<file path="config.mk">
export PLATFORM = asap7
export DESIGN_NAME = audio_dsp_serdes
export DESIGN_NICKNAME = d
export VERILOG_FILES = /design/src/rtl/audio_pkg.sv /design/src/rtl/audio_frame_timer.sv /design/src/rtl/audio_dsp_serdes.sv
export SDC_FILE = /design/constraint.sdc
export NUM_CORES = 1
export LEC_CHECK = 0
export BUFFER_PORTS_ARGS = -buffer_cell BUFx4_ASAP7_75t_R
export CORE_MARGIN = 0.5
export CORE_UTILIZATION = 55
export CORNER = TC
export CTS_CLUSTER_SIZE = 14
export DETAILED_ROUTE_END_ITERATION = 8
export PLACE_DENSITY_LB_ADDON = 0.08
export SYNTH_ARGS = -nofsm -noshare
export SYNTH_HDL_FRONTEND = slang
export SYNTH_SLANG_ARGS = --single-unit
</file>
<file path="constraint.sdc">
# times in ps, capacitances in fF
create_clock -name clk12 -period 385 [get_ports clk12]
set_input_delay 115.5 -clock clk12 [delete_from_list [all_inputs] [get_ports clk12]]
set_output_delay 115.5 -clock clk12 [all_outputs]
set_load 3 [all_outputs]
</file>
<file path="src/rtl/audio_pkg.sv">
// audio_pkg: shared constants and types for the WM8750 DSP-mode serial port.
//   CLK12_HZ / FS_48K_FRAME_CLKS : clock and default frame length
//   FORMAT_DSP / LRP_B / MS_MASTER : WM8750 audio-interface register fields
//   slot_ctl_t : per-cycle strobes from the frame timer to the datapaths
//   frame_clks(fs) : clk12 cycles per frame for a sample rate
package audio_pkg;

    localparam int CLK12_HZ          = 12000000;
    localparam int FS_48K_FRAME_CLKS = 250;

    // WM8750 R7 (audio interface) fields
    localparam logic [1:0] FORMAT_DSP = 2'd3;
    localparam logic       LRP_B      = 1'b1;
    localparam logic       MS_MASTER  = 1'b1;   // codec runs as slave here, so unused in the datapath

    typedef struct packed {
        logic load;      // load TX shift register for the next frame
        logic shift;     // a data bit goes to the DAC pin register this cycle
        logic cap;       // ADC pin is sampled this cycle
        logic cap_last;  // this sample is the frame LSB
    } slot_ctl_t;

    function automatic int frame_clks(input int fs);
        return CLK12_HZ / fs;
    endfunction

endpackage

</file>
<file path="src/rtl/audio_frame_timer.sv">
// audio_frame_timer: slot counter and frame strobes.
//   clk_i, rst_i : clk12 and synchronous active-high reset
//   en_i         : framing enable; low aborts the frame and parks the counter at 0
//   ctl_o        : load / shift / capture strobes for the datapaths
//   lrc_o        : registered frame sync, high during pin slot 0
module audio_frame_timer
    import audio_pkg::*;
#(
    parameter int FRAME_CLKS = FS_48K_FRAME_CLKS,
    parameter int NW         = 32
) (
    input  logic      clk_i,
    input  logic      rst_i,
    input  logic      en_i,
    output slot_ctl_t ctl_o,
    output logic      lrc_o
);

    localparam int              SW    = $clog2(FRAME_CLKS);
    localparam logic [SW-1:0]   LAST  = SW'(FRAME_CLKS - 1);
    localparam logic [SW:0]     NW_X  = (SW+1)'(NW);
    localparam logic [SW:0]     NW_M1 = (SW+1)'(NW - 1);

    logic [SW-1:0] s_q, s_d;
    logic [SW-1:0] p_q;        // slot currently shown at the pins
    logic          pin_act_q;  // pins are showing a live frame slot
    logic          lrc_q;
    logic [SW:0]   s_x, p_x;

    assign s_x = {1'b0, s_q};
    assign p_x = {1'b0, p_q};

    always_comb begin
        s_d = '0;
        if (en_i && s_q != LAST) s_d = s_q + 1'b1;
    end

    always_ff @(posedge clk_i) begin
        if (rst_i) begin
            s_q       <= '0;
            p_q       <= '0;
            pin_act_q <= 1'b0;
            lrc_q     <= 1'b0;
        end else begin
            s_q       <= s_d;
            p_q       <= s_q;
            pin_act_q <= en_i;
            lrc_q     <= en_i && (s_q == '0);
        end
    end

    // Capture is keyed to the pin slot (one behind s) so the ADC bit is
    // sampled at the rising edge that closes the slot it was driven in.
    always_comb begin
        ctl_o.load     = en_i && (s_q == LAST);
        ctl_o.shift    = en_i && (s_x < NW_X);
        ctl_o.cap      = en_i && pin_act_q && (p_x < NW_X);
        ctl_o.cap_last = en_i && pin_act_q && (p_x == NW_M1);
    end

    assign lrc_o = lrc_q;

endmodule

</file>
<file path="src/rtl/audio_dsp_serdes.sv">
// audio_dsp_serdes: full-duplex WM8750 DSP mode B port, codec slave, BCLK = MCLK = clk12.
//   tx_valid/tx_ready/tx_data : TX frame stream into a one-entry holding buffer
//   rx_valid/rx_data          : captured ADC frame, one-cycle valid pulse
//   underrun_cnt/underrun_clr : saturating count of frames sent without fresh data
//   audio_*                   : codec pins; all outputs except the clocks are registered
module audio_dsp_serdes
    import audio_pkg::*;
#(
    parameter int FRAME_CLKS = FS_48K_FRAME_CLKS,
    parameter int WL         = 16,
    parameter int NUM_CH     = 2,
    parameter int CNT_W      = 16
) (
    input  logic                 clk12,
    input  logic                 reset12,
    input  logic                 en,
    input  logic                 tx_valid,
    output logic                 tx_ready,
    input  logic [NUM_CH*WL-1:0] tx_data,
    output logic                 rx_valid,
    output logic [NUM_CH*WL-1:0] rx_data,
    output logic [CNT_W-1:0]     underrun_cnt,
    input  logic                 underrun_clr,
    output logic                 audio_mclk,
    output logic                 audio_bclk,
    output logic                 audio_daclrc,
    output logic                 audio_dacdat,
    output logic                 audio_adclrc,
    input  logic                 audio_adcdat
);

    localparam int NW = NUM_CH * WL;

    slot_ctl_t       ctl;
    logic            lrc;
    logic            xfer;
    logic [NW-1:0]   hold_q, hold_d, txsh_q, txsh_d, rxsh_q, rxsh_d, rx_data_q;
    logic            full_q, full_d, dacdat_q, rx_valid_q;
    logic [CNT_W-1:0] cnt_q, cnt_d;

    audio_frame_timer #(.FRAME_CLKS(FRAME_CLKS), .NW(NW)) u_timer (
        .clk_i (clk12),
        .rst_i (reset12),
        .en_i  (en),
        .ctl_o (ctl),
        .lrc_o (lrc)
    );

    assign tx_ready = !full_q;
    assign xfer     = tx_valid && !full_q;

    // A transfer can only happen with the buffer empty, so it never races the
    // load draining a full buffer; one landing on the load cycle waits a frame.
    always_comb begin
        hold_d = hold_q;
        full_d = full_q;
        txsh_d = txsh_q;
        cnt_d  = cnt_q;
        if (xfer) begin
            hold_d = tx_data;
            full_d = 1'b1;
        end
        if (!en) begin
            txsh_d = '0;
        end else if (ctl.load) begin
            if (full_q) begin
                txsh_d = hold_q;
                full_d = 1'b0;
            end else begin
                txsh_d = '0;
                if (cnt_q != '1) cnt_d = cnt_q + 1'b1;
            end
        end else if (ctl.shift) begin
            txsh_d = txsh_q << 1;
        end
        if (underrun_clr) cnt_d = '0;
    end

    assign rxsh_d = ctl.cap ? {rxsh_q[NW-2:0], audio_adcdat} : rxsh_q;

    always_ff @(posedge clk12) begin
        if (reset12) begin
            hold_q     <= '0;
            full_q     <= 1'b0;
            txsh_q     <= '0;
            cnt_q      <= '0;
            dacdat_q   <= 1'b0;
            rxsh_q     <= '0;
            rx_data_q  <= '0;
            rx_valid_q <= 1'b0;
        end else begin
            hold_q     <= hold_d;
            full_q     <= full_d;
            txsh_q     <= txsh_d;
            cnt_q      <= cnt_d;
            dacdat_q   <= ctl.shift & txsh_q[NW-1];
            rxsh_q     <= rxsh_d;
            rx_valid_q <= ctl.cap_last;
            if (ctl.cap_last) rx_data_q <= rxsh_d;
        end
    end

    assign rx_valid     = rx_valid_q;
    assign rx_data      = rx_data_q;
    assign underrun_cnt = cnt_q;
    assign audio_mclk   = clk12;
    assign audio_bclk   = clk12;
    assign audio_daclrc = lrc;
    assign audio_adclrc = lrc;
    assign audio_dacdat = dacdat_q;

endmodule

</file>
==> out/metrics.yaml, run 1 <==
synth_fp_nets: 783
cts_tree: "done"
postSynthAreaPerCell_um2: 0.141
start_util: 0.554
pwr-share-seq: 0.495
htreeDepth: 4
grt_max_degree: 99
drt_iter0_markers: 216
r2r_start: "u_timer.s_q[1]$_SDFF_PP0_"
num-nets-final: 836
hold_path.startpoint: "rxsh_q[0]$_SDFF_PP0_"
yosys-top-cells-count: "DFFHQNx1 (164), OA211x2 (132), INVx1 (88)"
clk_latency_ps: 74
clk_pin_slew_ps: 47
hold_class: "flop to flop"
grt_pass1_vias: 6333
r2r-end: "txsh_q[27]$_SDFFE_PP0P_"
yosysUniqueCellTypes: 35
hold_viol_final: 0
overflow: 0
worstPathArrival_ps: 272
power_frac_clock: 0.435
synthTopCellsByArea: "DFFHQNx1 (46%), OA211x2 (15%), NAND2x1 (6.0%)"
p_int_mw: 0.822
fin_cells: 913
drv_slew: 0
async_flop_share: 0
setup.worst_path.class: "clock port to output pin"
cp_top_family: "buffers and inverters"
drc: 0
rr_worst_depth: 4
detail_route.first_pass.iterations: 4
p_leak_nw: 112
worstHoldEndpoint: "rxsh_q[1]$_SDFF_PP0_"
rsz0062_at_grt: "yes"
synth_top_area_share: 0.455
num_vias: 6758
dp_cells: 882
numPortBuffers: 92
syn_area_um2: 105
seq_area_frac_synth: 0.455
post_drt_wl_per_cell_um: 1.94
switchingPower_mw: 0.269
fin_skew_ps: 37.8
violations: "negative setup slack"
dieWidth_um: 14.8
critPathBufInv: 2
viasPerCell: 7.40
required_ps: 270
yosys_warnings: 1
critPathMaxFanout: 30
power_mw: 1.09
diodes: 0
grt_usage: 0.101
critPathSlowestCell: "BUFx4"
ys_ff_latch: 164
rows: 51
ant_nets: 0
combPwrFrac: 0.070
routed_wl_mm: 1.77
root_buffer: "BUFx4"
grt_pass1_wl_mm: 2.96
cap_violations: 0
io_pins: 93
rrSetupSlack_ps: 56
cts_hold_buf: 0
relSlewSlack: 0.572
path_cells: "BUFx6f, BUFx4"
hpwl_mm: 1.13
core_um2: 190
switching_share: 0.247
setup_viol_count_final: 2
die_h_um: 14.8
syn_inst: 745
synthToLayoutAreaGrowth_pct: 12.9
place.gp.congestion: 0.555
cp-end-kind: "output pin"
cts_buffer_depth: 2
synthFlopType: "DFFHQNx1"
post-cts-setup-buffers: 0
hold_path_depth: 2
p_per_area_nw_per_um2: 9200
cpPeakStageDelay_ps: 42
dieArea_um2: 220
ir_drop_v: 0.00409
setup_ws_ps: -2.96
status: "finished with violations"
fillCellCount: 937
synth.most_common_cell: "DFFHQNx1"
critPathLaunchType: "clock port"
cts_buffers: 17
tightest_slew_ps: 137
drive_gt1_frac: 0.387
synth_area_leader_cell: "DFFHQNx1"
kinds of logic (layout without fill, tap and decap cells):
kind of cell,count (synthesis),in the layout,share of synthesized area
compound gates,220,220,0.264
simple gates,199,199,0.178
flops,164,164,0.455
buf+inv,160,226,0.0998
xor+xnor,2,2,0.00305
power by group through the flow:
stage	Clock, mW	Sequential [mW]	Combinational (mW)
after floorplan	0.0132	0.555	0.0628
after global placement	0.0171	0.558	0.0749
after detailed placement	0.0171	0.557	0.0758
after CTS	0.482	0.541	0.0763
after global routing	0.495	0.540	0.0803
final	0.475	0.540	0.0762
timing repair:
action,4_1_cts,5_1_grt
pin swaps,0,0
setup endpoints to repair,2,2
hold endpoints to repair,0,0
gates resized for setup,3,0
metal layers:
metal	track usage	routed length, um
M4	0.0196	114
M2	0.252	734
M7	0	0
M5	0.0116	31
M3	0.208	889
M6	0	0
how the worst max path moves through the flow:
stage | start | endpoint | depth (start not counted)
5_1_grt | clk12 | audio_bclk | 2
3_3_place_gp | en | txsh_q[27]$_SDFFE_PP0P_ | 5
2_1_floorplan | en | rxsh_q[13]$_SDFF_PP0_ | 8
6_report | clk12 | audio_mclk | 2
3_5_place_dp | en | txsh_q[27]$_SDFFE_PP0P_ | 5
4_1_cts | clk12 | audio_bclk | 2
placed cells by master (no fill, tap or decap), drive strengths merged, types with 7 or more instances in the layout:
master and instances:
AND2 10, AND3 13, AND5 8, AO31 7, BUF 126, DFFHQN 164
INV 96, NAND2 73, NOR2 21, OA21 7, OA211 132, OAI21 35
OAI22 31, OR2 10, OR3 41, OR4 7, OR5 7
metrics by stage:
stage | utilization | setup WS [ps] | setup TNS (ps) | hold slack [ps] | area, um^2
6_report | 0.626 | -2.96 | -5.66 | 54.9 | 119
5_1_grt | 0.626 | -5.77 | -11.2 | 55.7 | 119
4_1_cts | 0.626 | -1.18 | -2.28 | 56.7 | 119
3_5_place_dp | 0.593 | 5.79 | 0 | 67.0 | 113
3_3_place_gp | 0.593 | 8.40 | 0 | 66.1 | 113
2_1_floorplan | - | 46.9 | 0 | 62.5 | 105
cell type report:
cell class | count | area, um^2 | share of cell area
sequential | 164 | 47.8 | 0.403
multi-input combinational | 421 | 46.8 | 0.394
timing repair buffer | 104 | 10.8 | 0.0912
clock buffer | 22 | 4.48 | 0.0377
inverter | 89 | 3.94 | 0.0332
tap | 102 | 2.97 | 0.0251
clock inverter | 11 | 1.87 | 0.0157
registers in the layout, indices dropped and copies added, names as in the netlist:
name and count:
u_timer.s_q 8, underrun_cnt 16, full_q 1, audio_dacdat 1, rxsh_q 31, hold_q 32, rx_valid 1, u_timer.lrc_o 1
u_timer.p_q 8, rx_data 32, txsh_q 32, u_timer.pin_act_q 1
Power figures use the tool's default switching activity.
==> run 2, diff against run 1 <==
- MAX_ROUTING_LAYER: not set -> M5
==> out/metrics.yaml, run 2 (synthesized netlist as in run 1, its figures left out) <==
final_common_cell: "DFFHQNx1"
fin_skew_ps: 37.4  # -0.455 ps
critPathBufInv: 2  # unchanged
globalRoutem2Util: 0.253  # +0.00134
post_drt_wl_per_cell_um: 1.95  # +0.40%
cp_top_family: "buffers and inverters"
status: "finished with violations"
dieWidth_um: 14.8  # unchanged
worstPathArrival_ps: 273  # about the same
htreeDepth: 4  # unchanged
relSlewSlack: 0.341  # -0.231
cts_tree: "done"
hpwl_mm: 1.13  # -0.26%
hold_class: "flop to flop"
clk_latency_ps: 74  # about the same
critPathMaxFanout: 31  # +3.3%
setup.worst_path.class: "clock port to output pin"
routed_wl_mm: 1.78  # +0.40%
dp_slack_ps: 5.50  # -0.290 ps
mostFrequentLayoutCells: "DFFHQNx1 (164), OA211x2 (132), BUFx4 (92)"
num_vias: 6826  # +1.0%
place.gp.congestion: 0.603  # +8.8%
cts_buffer_depth: 2  # unchanged
grt_max_degree: 99  # unchanged
grt_pass1_vias: 6335  # +0.032%
dieArea_um2: 220  # unchanged
io_pins: 93  # unchanged
p_per_area_nw_per_um2: 9430  # +2.5%
detail_route.first_pass.iterations: 4  # unchanged
drt_iter0_markers: 244  # +13%
path_cells: "BUFx6f, BUFx4"
clk_pin_slew_ps: 48  # about the same
ant_nets: 0  # unchanged
die_h_um: 14.8  # unchanged
power_mw: 1.12  # +2.9%
start_util: 0.554  # unchanged
drive_gt1_frac: 0.387  # unchanged
cp-end-kind: "output pin"
grt_usage: 0.130  # +0.0288
grt_util_m4: 0.0180  # -0.00159
viasPerCell: 7.48  # +1.0%
overflow: 0  # unchanged
violations: "negative setup slack"
tightest_slew_ps: 211  # +73.9 ps
cap_violations: 0  # unchanged
synthToLayoutAreaGrowth_pct: 13.4
cts_buffers: 17  # unchanged
drc: 0  # unchanged
post-cts-setup-buffers: 0  # unchanged
hold_viol_final: 0  # unchanged
worst_hold_slack_ps: 52.6  # -2.39 ps
cts_hold_buf: 0  # unchanged
core_um2: 190  # unchanged
required_ps: 270  # about the same
root_buffer: "BUFx4"
grt_busiest_layer: "M2"
numPortBuffers: 92  # unchanged
rows: 51  # unchanged
critPathLaunchType: "clock port"
setup_ws_ps: -3.54  # -0.579 ps
diodes: 0  # unchanged
use_m3: 0.204  # -0.00366
utilization: 0.628  # +0.00238
fin_cells: 913  # unchanged
cpPeakStageDelay_ps: 43  # about the same
rsz0062_at_grt: "yes"
num-nets-final: 836  # unchanged
grt_pass1_wl_mm: 2.95  # -0.27%
ir_drop_v: 0.00373  # -8.7%
p_leak_nw: 113  # +0.66%
setup_viol_count_final: 2  # unchanged
critPathSlowestCell: "BUFx4"
dp_cells: 882  # unchanged
drv_slew: 0  # unchanged
[run 2: cell count changes in the layout (fill, tap and decap cells not counted), sizes merged]
cell | before | now
BUF | 126 | 125
INV | 96 | 97
[run 2: final timing paths]
kind | from | end | slack, ps | cells past startpoint
min | rxsh_q[0]$_SDFF_PP0_ | rxsh_q[1]$_SDFF_PP0_ | 53 | 2
max | clk12 | audio_mclk | -4 | 2
max reg2reg | u_timer.s_q[5]$_SDFF_PP0_ | txsh_q[25]$_SDFFE_PP0P_ | 56 | 4
min reg2reg | rxsh_q[0]$_SDFF_PP0_ | rxsh_q[1]$_SDFF_PP0_ | 53 | 2
[run 2: where the power goes]
| group | switching (mW) | leakage [nW] | internal (mW) |
|---|---|---|---|
| Sequential | 0.0150 | 36.4 | 0.525 |
| Combinational | 0.0367 | 67.6 | 0.0401 |
| Clock | 0.228 | 8.70 | 0.279 |
| Total | 0.280 | 113 | 0.843 |
[run 2: worst register-to-register path: stages, from the launching register on]
cell,delay (ps)
DFFHQNx1,80
OR2x2,43
OA31x2,62
OR2x2,78
OA211x2,50
[run 2: layout make-up]
type                       instances  area [um^2]
fill                             919         70.5
inverter                          89         3.94
timing repair buffer             104         10.8
tap                              102         2.97
multi-input combinational        421         46.8
clock buffer                      21         4.72
clock inverter                    12         2.07
sequential                       164         47.8
[run 2: layer usage]
| metal | wire, um | part of all wire | up-vias |
|---|---|---|---|
| M7 | 0 | 0 | - |
| M5 | 30 | 0.017 | 0 |
| M3 | 888 | 0.50 | 335 |
| M4 | 114 | 0.064 | 46 |
| M2 | 743 | 0.42 | 3734 |
| M1 | - | - | 2711 |
| M6 | 0 | 0 | 0 |
[run 2: stage by stage]
stage               area, um^2  setup TNS [ps]
global placement           113               0
detailed placement         113               0
CTS                        119           -4.06
floorplan                  105               0
global route               119           -7.27
finish                     119           -7.01
[run 2: timing repair]
action	CTS	global route
gates resized for setup	3	0
setup endpoints to repair	2	2
endpoints found under the hold margin	0	0
cloned	0	0
pin swaps	0	0
==> run 3, diff against run 2 <==
- CELL_PAD_IN_SITES_DETAIL_PLACEMENT: not set -> 1
- CELL_PAD_IN_SITES_GLOBAL_PLACEMENT: not set -> 2
- CORE_UTILIZATION: 55 -> 40
- SKIP_CTS_REPAIR_TIMING: not set -> 1
==> out/metrics.yaml, run 3 (synthesized netlist as in run 1, its figures left out) <==
die_h_um: 17.2  # +16%
clk_latency_ps: 83  # +9 ps
p_leak_nw: 115  # +2.4%
diodes: 0  # unchanged
viasPerCell: 7.20  # -3.8%
num-nets-final: 851  # +1.8%
rsz0062_at_grt: "no"
routed_wl_mm: 1.94  # +8.9%
cts_buffer_depth: 2  # unchanged
synthToLayoutAreaGrowth_pct: 15.5
mostFrequentLayoutCells: "DFFHQNx1 (164), OA211x2 (132), BUFx4 (93)"
rr_worst_depth: 4  # unchanged
setup_viol_count_final: 0  # -2
fin_area_um2: 121  # +1.8%
critPathLaunchType: "clock port"
p_per_area_nw_per_um2: 10200  # +7.7%
power_mw: 1.23  # +9.7%
tightest_slew_ps: 212  # +1.24 ps
place_area_um2: 113  # +0.52%
cap_violations: 0  # unchanged
ant_nets: 0  # unchanged
detail_route.first_pass.iterations: 4  # unchanged
cp-end-kind: "output pin"
ir_drop_v: 0.00346  # -7.4%
grt_max_degree: 99  # unchanged
hold_path.startpoint: "rxsh_q[5]$_SDFF_PP0_"
post_drt_wl_per_cell_um: 2.05  # +5.4%
r2r_start: "u_timer.s_q[1]$_SDFF_PP0_"
rrSetupSlack_ps: 37  # -19 ps
cts_buffers: 17  # unchanged
root_buffer: "BUFx4"
worstPathArrival_ps: 258  # -15 ps
core_um2: 257  # +36%
numPortBuffers: 92  # unchanged
overflow: 0  # unchanged
place.gp.congestion: 0.584  # -3.3%
drive_gt1_frac: 0.398  # +0.0111
hold_viol_final: 0  # unchanged
grt_pass1_vias: 6674  # +5.4%
hold_class: "flop to flop"
start_util: 0.409  # -0.146
rows: 59  # +16%
drv_slew: 0  # unchanged
crit_path_start: "clk12"
cts_tree: "done"
critPathMaxFanout: 7  # -77%
relSlewSlack: 0.337  # -0.00389
hold_path_depth: 2  # unchanged
grt_pass1_wl_mm: 3.19  # +8.2%
dieArea_um2: 296  # +35%
hpwl_mm: 1.25  # +11%
drt_iter0_markers: 194  # -20%
clk_pin_slew_ps: 8  # -40 ps
setup.worst_path.class: "clock port to output pin"
htreeDepth: 4  # unchanged
status: "finished clean"
io_pins: 93  # unchanged
final_common_cell: "DFFHQNx1"
dieWidth_um: 17.2  # +16%
r2r-end: "txsh_q[18]$_SDFFE_PP0P_"
fin_skew_ps: 48.1  # +10.7 ps
num_vias: 6793  # -0.48%
grt_usage: 0.105  # -0.0251
required_ps: 270  # about the same
drc: 0  # unchanged
worstHoldEndpoint: "rxsh_q[6]$_SDFF_PP0_"
-- run 3: cell types whose count changed in the layout (fill, tap and decap cells not counted) --
| cell | delta |
|---|---|
| BUFx10 | +1 |
| BUFx12f | +3 |
| BUFx2 | +1 |
| BUFx3 | +13 |
| BUFx4 | +1 |
| BUFx6f | -3 |
| BUFx8 | +1 |
| CKINVDCx6p67 | -1 |
| INVx3 | -3 |
| INVx6 | +1 |
| INVx8 | +1 |
-- run 3: worst max path at each step --
stage                               end  slack, ps  cells past startpoint
2_1_floorplan     rxsh_q[13]$_SDFF_PP0_         47                      8
3_3_place_gp    rx_data[8]$_SDFFE_PP0P_         40                      6
3_5_place_dp   rx_data[10]$_SDFFE_PP0P_         36                      6
4_1_cts                      audio_bclk        -44                      3
5_1_grt                      audio_mclk          7                      3
6_report                     audio_bclk         11                      3
-- run 3: metal layers --
layer,vias to the layer above,GRT usage,wire (um)
M1,2741,-,-
M7,-,-,0
M5,0,0.0292,67
M6,0,-,0
M2,3731,0.189,847
M3,248,0.156,941
M4,73,0.0213,80
-- run 3: per-stage QoR --
stage / util / std cells / TNS [ps] / hold WS (ps) / setup slack (ps)
3_3_place_gp: 0.440 / 898 / 0 / 66.0 / 40.2
4_1_cts: 0.466 / 930 / -86.2 / 60.3 / -43.7
2_1_floorplan: - / 745 / 0 / 62.5 / 46.9
5_1_grt: 0.472 / 944 / 0 / 56.2 / 7.28
6_report: 0.472 / 944 / 0 / 54.0 / 11.0
3_5_place_dp: 0.440 / 898 / 0 / 68.0 / 36.3
-- run 3: critical path, stage by stage --
cell and delay [ps]:
BUFx12f 16, BUFx12f 19, BUFx4 27
-- run 3: report_power, final --
group	internal (mW)	total [mW]	switching [mW]
logic	0.0403	0.0772	0.0368
clock network	0.367	0.613	0.247
registers	0.527	0.542	0.0151
-- run 3: cell type report --
class | instances | area, um^2
fill | 1570 | 136
sequential | 164 | 47.8
multi-input combinational | 421 | 46.8
timing repair buffer | 104 | 10.9
clock buffer | 38 | 6.65
inverter | 89 | 3.94
tap | 118 | 3.44
clock inverter | 10 | 1.76
